<file path="src/rtl/pointwise_conv_seq.sv">
`default_nettype none
// ============================================================================
// Module   : pointwise_conv_seq
// Purpose  : Parametrised 1x1 (pointwise) convolution. One pixel's IN_CH
//            channel vector is accepted per transaction. OUT_CH MACs run in
//            parallel, each stepping through the input channels one per
//            cycle, and the result is rounded, optionally ReLU'd and
//            saturated to OUT_W bits.
// Ports    : clk, rst_n             clock, asynchronous active-low reset
//            in_data/valid/ready    packed input vector (channel c at c*IN_W)
//            out_data/valid/ready   packed results (filter f at f*OUT_W)
//            out_sat                some filter in out_data was clamped
//            wr_en/addr/data        weight (f*IN_CH+c) / bias (OUT_CH*IN_CH+f)
//            wr_err                 1-cycle pulse when a write is dropped
// Revision : 1.0 - initial release
// ============================================================================
module pointwise_conv_seq #(
  parameter int IN_CH   = 3,
  parameter int OUT_CH  = 9,
  parameter int IN_W    = 14,
  parameter int W_W     = 8,
  parameter int OUT_W   = 16,
  parameter int SHIFT   = 0,
  parameter int RELU_EN = 0
) (
  input  logic                                  clk,
  input  logic                                  rst_n,
  input  logic [IN_CH*IN_W-1:0]                 in_data,
  input  logic                                  in_valid,
  output logic                                  in_ready,
  output logic [OUT_CH*OUT_W-1:0]               out_data,
  output logic                                  out_valid,
  input  logic                                  out_ready,
  output logic                                  out_sat,
  input  logic                                  wr_en,
  input  logic [$clog2(OUT_CH*(IN_CH+1))-1:0]   wr_addr,
  input  logic [W_W-1:0]                        wr_data,
  output logic                                  wr_err
);

  localparam int AW     = $clog2(OUT_CH*(IN_CH+1));
  localparam int N_WGT  = OUT_CH*IN_CH;
  localparam int N_ADDR = OUT_CH*(IN_CH+1);
  localparam int ACC_W  = IN_W + W_W + $clog2(IN_CH+1) + 1;
  // Post-processing width: one bit over the accumulator so the rounding
  // offset cannot overflow, and wide enough to hold the output limits.
  localparam int RW     = (ACC_W + 1 > OUT_W + 1) ? ACC_W + 1 : OUT_W + 1;
  localparam int CH_W   = (IN_CH > 1) ? $clog2(IN_CH) : 1;

  localparam logic signed [RW-1:0] RND_C =
      (SHIFT > 0) ? (RW'(1) << ((SHIFT > 0) ? SHIFT - 1 : 0)) : '0;
  localparam logic signed [RW-1:0] OUT_MAX = {{(RW-OUT_W+1){1'b0}}, {(OUT_W-1){1'b1}}};
  localparam logic signed [RW-1:0] OUT_MIN = {{(RW-OUT_W+1){1'b1}}, {(OUT_W-1){1'b0}}};

  localparam logic [1:0] S_IDLE = 2'd0;
  localparam logic [1:0] S_ACC  = 2'd1;
  localparam logic [1:0] S_OUT  = 2'd2;

  logic [1:0]               r_state;
  logic [CH_W-1:0]          r_ch;
  logic signed [IN_W-1:0]   r_x   [IN_CH];
  logic signed [W_W-1:0]    r_w   [OUT_CH][IN_CH];
  // Working copy of the weights taken at accept time, so a write landing on
  // the accept edge does not leak into the transaction already started.
  logic signed [W_W-1:0]    r_wk  [OUT_CH][IN_CH];
  logic signed [W_W-1:0]    r_b   [OUT_CH];
  logic signed [ACC_W-1:0]  r_acc [OUT_CH];
  logic [OUT_CH*OUT_W-1:0]  r_out;
  logic                     r_out_valid;
  logic                     r_out_sat;
  logic                     r_wr_err;

  logic                     w_idle;
  logic                     w_addr_ok;
  logic                     w_wr_ok;
  logic signed [IN_W-1:0]   w_x_cur;
  logic signed [ACC_W-1:0]  w_prod [OUT_CH];
  logic [OUT_CH*OUT_W-1:0]  w_res;
  logic                     w_any_sat;

  assign w_idle    = (r_state == S_IDLE);
  assign w_addr_ok = ({1'b0, wr_addr} < (AW+1)'(N_ADDR));
  assign w_wr_ok   = wr_en & w_idle & w_addr_ok;
  assign w_x_cur   = r_x[r_ch];

  always_comb begin
    for (int f = 0; f < OUT_CH; f++) begin
      w_prod[f] = ACC_W'(w_x_cur) * ACC_W'(r_wk[f][r_ch]);
    end
  end

  // Round, optional ReLU, saturate. Every bit of v feeds a comparison, only
  // the low OUT_W bits are forwarded when no clamp is needed.
  always_comb begin
    logic signed [RW-1:0] v;
    w_res     = '0;
    w_any_sat = 1'b0;
    for (int f = 0; f < OUT_CH; f++) begin
      v = (RW'(r_acc[f]) + RND_C) >>> SHIFT;
      if ((RELU_EN != 0) && (v < 0)) begin
        v = '0;
      end
      if (v > OUT_MAX) begin
        w_res[f*OUT_W +: OUT_W] = OUT_MAX[OUT_W-1:0];
        w_any_sat = 1'b1;
      end else if (v < OUT_MIN) begin
        w_res[f*OUT_W +: OUT_W] = OUT_MIN[OUT_W-1:0];
        w_any_sat = 1'b1;
      end else begin
        w_res[f*OUT_W +: OUT_W] = v[OUT_W-1:0];
      end
    end
  end

  always_ff @(posedge clk or negedge rst_n) begin
    if (!rst_n) begin
      r_state     <= S_IDLE;
      r_ch        <= '0;
      r_out       <= '0;
      r_out_valid <= 1'b0;
      r_out_sat   <= 1'b0;
      r_wr_err    <= 1'b0;
      for (int c = 0; c < IN_CH; c++) begin
        r_x[c] <= '0;
      end
      for (int f = 0; f < OUT_CH; f++) begin
        r_b[f]   <= '0;
        r_acc[f] <= '0;
        for (int c = 0; c < IN_CH; c++) begin
          r_w[f][c]  <= '0;
          r_wk[f][c] <= '0;
        end
      end
    end else begin
      r_wr_err <= wr_en & ~w_wr_ok;

      if (w_wr_ok) begin
        for (int f = 0; f < OUT_CH; f++) begin
          for (int c = 0; c < IN_CH; c++) begin
            if (wr_addr == AW'(f*IN_CH + c)) begin
              r_w[f][c] <= wr_data;
            end
          end
          if (wr_addr == AW'(N_WGT + f)) begin
            r_b[f] <= wr_data;
          end
        end
      end

      case (r_state)
        S_IDLE: begin
          if (in_valid) begin
            for (int c = 0; c < IN_CH; c++) begin
              r_x[c] <= in_data[c*IN_W +: IN_W];
            end
            for (int f = 0; f < OUT_CH; f++) begin
              r_acc[f] <= ACC_W'(r_b[f]);
              for (int c = 0; c < IN_CH; c++) begin
                r_wk[f][c] <= r_w[f][c];
              end
            end
            r_ch    <= '0;
            r_state <= S_ACC;
          end
        end
        S_ACC: begin
          for (int f = 0; f < OUT_CH; f++) begin
            r_acc[f] <= r_acc[f] + w_prod[f];
          end
          r_ch <= r_ch + 1'b1;
          if (r_ch == CH_W'(IN_CH - 1)) begin
            r_state <= S_OUT;
          end
        end
        S_OUT: begin
          // First cycle in OUT registers the result; after that the
          // outputs hold until the downstream handshake.
          if (!r_out_valid) begin
            r_out       <= w_res;
            r_out_sat   <= w_any_sat;
            r_out_valid <= 1'b1;
          end else if (out_ready) begin
            r_out_valid <= 1'b0;
            r_state     <= S_IDLE;
          end
        end
        default: begin
          r_state <= S_IDLE;
        end
      endcase
    end
  end

  assign in_ready  = w_idle;
  assign out_data  = r_out;
  assign out_valid = r_out_valid;
  assign out_sat   = r_out_sat;
  assign wr_err    = r_wr_err;

endmodule
`default_nettype wire

</file>
<file path="config.mk">
export PLATFORM = asap7
export DESIGN_NAME = pointwise_conv_seq
export DESIGN_NICKNAME = d
export VERILOG_FILES = /design/src/rtl/pointwise_conv_seq.sv
export SDC_FILE = /design/constraint.sdc
export NUM_CORES = 2
export LEC_CHECK = 0
export BUFFER_PORTS_ARGS = -buffer_cell BUFx2_ASAP7_75t_R
export CORE_ASPECT_RATIO = 0.7
export CORE_MARGIN = 0.5
export CORE_UTILIZATION = 50
export CORNER = WC
export DETAILED_ROUTE_END_ITERATION = 7
export PLACE_DENSITY = 0.68
export SLEW_MARGIN = 10
export SYNTH_ARGS = -nofsm -noshare
export SYNTH_HDL_FRONTEND = slang
export SYNTH_SLANG_ARGS = --single-unit
</file>
<file path="constraint.sdc">
# times in ps, capacitances in fF
create_clock -name clk -period 2160 [get_ports clk]
set_input_delay 648 -clock clk [delete_from_list [all_inputs] [get_ports clk]]
set_output_delay 648 -clock clk [all_outputs]
set_load 1 [all_outputs]
</file>
==> results.py <==
metrics = {
    "final_layout": {
        "final_area_um2": 1360,
        "antenna_cells": 0,
        "fillCellCount": 13200,
        "drive_gt1_frac": 0.285,
        "fin_nets": 11700,
        "area_growth_pct": 5.60,
    },
    "critical_path": {
        "cp-start-kind": "register",
        "worstSetupPathType": "register to register",
        "critPathLaunch": "r_ch[0]$_DFFE_PN0P_",
        "critical_path_required_ps": 2281,
        "cp_max_fo": 55,
        "critPathArrivalTime_ps": 2039,
        "rr_startpoint": "r_ch[0]$_DFFE_PN0P_",
        "endpoint_kind": "register",
    },
    "global_routing": {
        "grt_pass1_vias": 80500,
        "grt_pass1_wl_um": 47800,
        "grt-ovfl-total": 0,
        "grt_max_degree": 90,
        "grt_use_total": 0.142,
    },
    "clock_network": {
        "post_cts_resize_count": 0,
        "clockBufferDepth": 3,
        "htree_num_levels": 2,
        "clockRootBuffer": "BUFx16f",
        "clk_pin_slew_ps": 23,
        "cts_tree": "built",
        "hold_buffers": 0,
        "cts_setup_buffers": 0,
        "cts_buffers": 54,
        "clock-sinks": 922,
        "clk_latency_ps": 147,
    },
    "logic_synthesis": {
        "synth_ff_type": "DFFASRHQNx1",
        "synth_cells": 9910,
        "yosys_register_bits": 922,
        "yosys-top-cells-area": "DFFASRHQNx1 27%, FAx1 15%, XNOR2x2 7.9%",
        "syn_area_um2": 1290,
        "synth_top_area_frac": 0.271,
        "async_reset_ff_frac": 1.00,
        "seq_area_frac_synth": 0.271,
        "synth_area_leader_cell": "DFFASRHQNx1",
        "yosysWarningCount": 1,
        "syn-mean-instance-area_um2": 0.130,
        "synth_cell_types": 60,
    },
    "route": {
        "routedLengthm2_um": 11100,
        "post_drt_wl_per_cell_um": 2.83,
        "drc": 0,
        "dr_wl_m3_um": 14700,
        "post_drt_via_cell_ratio": 7.93,
        "ant_nets": 0,
        "vias": 88900,
        "drt_iter0_markers": 2165,
        "drt_wl_total_um": 31700,
        "wl_m4_um": 5390,
        "first_pass_iters": 4,
    },
    "sta": {
        "rsz0062_at_grt": "false",
        "fin_skew_ps": 24.5,
        "setup_viol": 0,
        "fmax_mhz": 521,
        "fin_crit_sh": 0.888,
        "hold_violations": 0,
        "fin_crit_ps": 1918,
        "max_slew_margin": 0.0943,
        "setup_ws_ps": 242,
        "slew_viol_final": 0,
        "tightest_slew_ps": 290,
        "setup_tns_ps": 0,
    },
    "hold_path": {
        "hold_class": "register to register",
        "hp-start": "r_w[34]$_DFFE_PN0P_",
    },
    "place": {
        "io_buffers": 208,
        "pre_cts_ws_ps": 289,
        "gp_congestion": 0.618,
        "dp_hpwl_um": 24000,
        "post_dp_cell_area_um2": 1330,
    },
    "run_status": {
        "status": "finished, final reports clean",
    },
    "die": {
        "coreArea_um2": 2570,
        "io_pins": 209,
        "initial_core_util": 0.501,
        "dieArea_um2": 2680,
        "row_count": 157,
        "fp.dieH_um": 43.5,
        "die_x_um": 61.6,
    },
    "job": {
        "maxCapViolCount": 0,
    },
}
## layout make-up
cell class	count	area [um2]	area share
repair buffers	398	31.7	0.0233
well taps	473	13.8	0.0101
flip-flops and latches	922	350	0.257
inverters	1661	72.8	0.0535
tie cells	922	40.3	0.0297
clock buffers	70	25.7	0.0189
multi-input cells	6727	820	0.603
clock inverters	31	5.99	0.00441
## sequential cells by signal, indices dropped and copies added, names as in the netlist, 2 cells and up
| signal | cells |
|---|---|
| out_data | 144 |
| r_acc | 225 |
| r_b | 72 |
| r_ch | 2 |
| r_state | 2 |
| r_w | 216 |
| r_wk | 216 |
| r_x | 42 |
## cells in the final DEF (no fill, tap or decap), drive strengths merged, types with 53 or more instances in the layout
cell type	instances
AND2	819
AND3	138
AO21	738
AOI21	314
AOI211	132
BUF	468
DFFASRHQN	922
FA	946
INV	1681
MAJ	160
NAND2	902
NOR2	475
OA21	406
OA211	110
OAI21	135
OR2	153
OR3	104
OR4	53
TIEHI	922
XNOR2	658
XOR2	189
## layer usage
metal  GRT usage  vias to the layer above  part of all wire
M4        0.0603                      445              0.17
M2         0.354                    52000              0.35
M3         0.270                     6933              0.46
M7             0                        -                 0
M1             -                    29500                 -
M6      0.000827                        0            0.0013
M5        0.0161                       14             0.017
## path summary, 6_finish.rpt
check,to,slack (ps),cells after the start
setup / recovery,r_acc[223]$_DFFE_PN0P_,242,26
min in group asynchronous,r_acc[198]$_DFFE_PN0P_,518,1
hold / removal,r_wk[34]$_DFFE_PN0P_,79,1
setup reg to reg,r_acc[223]$_DFFE_PN0P_,242,26
max in group asynchronous,r_w[82]$_DFFE_PN0P_,1083,4
hold reg to reg,r_wk[34]$_DFFE_PN0P_,79,1
## per-stage QoR
step / instances / hold WS [ps] / util
after floorplan: 10800 / 79.4 / -
after global placement: 11100 / 82.2 / 0.517
after detailed placement: 11100 / 83.7 / 0.517
after CTS: 11200 / 82.6 / 0.529
after global routing: 11200 / 84.3 / 0.529
final: 11200 / 79.3 / 0.529
## synth_stat cells, types with 160 or more instances
cell and number:
INVx1 1659, FAx1 946, DFFASRHQNx1 922, NAND2x1 901
AND2x2 815, AO21x1 737, XNOR2x2 638, BUFx2 549
NOR2x1 475, OA21x2 406, AOI21x1 314, XOR2x2 188
MAJx2 160
## cell families after synthesis
logic type,Yosys count,share of synthesized area
xor+xnor,847,0.106
flops,922,0.271
other cells,1,0.0000340
simple gates,2708,0.187
compound gates,2066,0.178
fa+ha+maj,1106,0.166
buf+inv,2260,0.0919
## worst max-delay path, cell delays in order (launching register included)
cell and delay (ps):
DFFASRHQNx1 161, BUFx5 117, INVx5 70, OR3x2 86
NAND2x2 67, BUFx5 91, AND2x2 62, FAx1 60
INVx1 30, FAx1 74, INVx1 34, FAx1 66
INVx1 31, FAx1 103, FAx1 227, MAJx2 83
MAJx2 48, AO21x1 41, AO21x1 39, AO32x1 54
AO32x1 61, AO22x1 50, AOI21x1 27, AO221x1 39
OA211x2 41, XNOR2x2 52, AO21x1 30
Power is left out: the tool's default activity adds up to more than one toggle a clock period on the data nets, which glitch-free logic cannot reach.
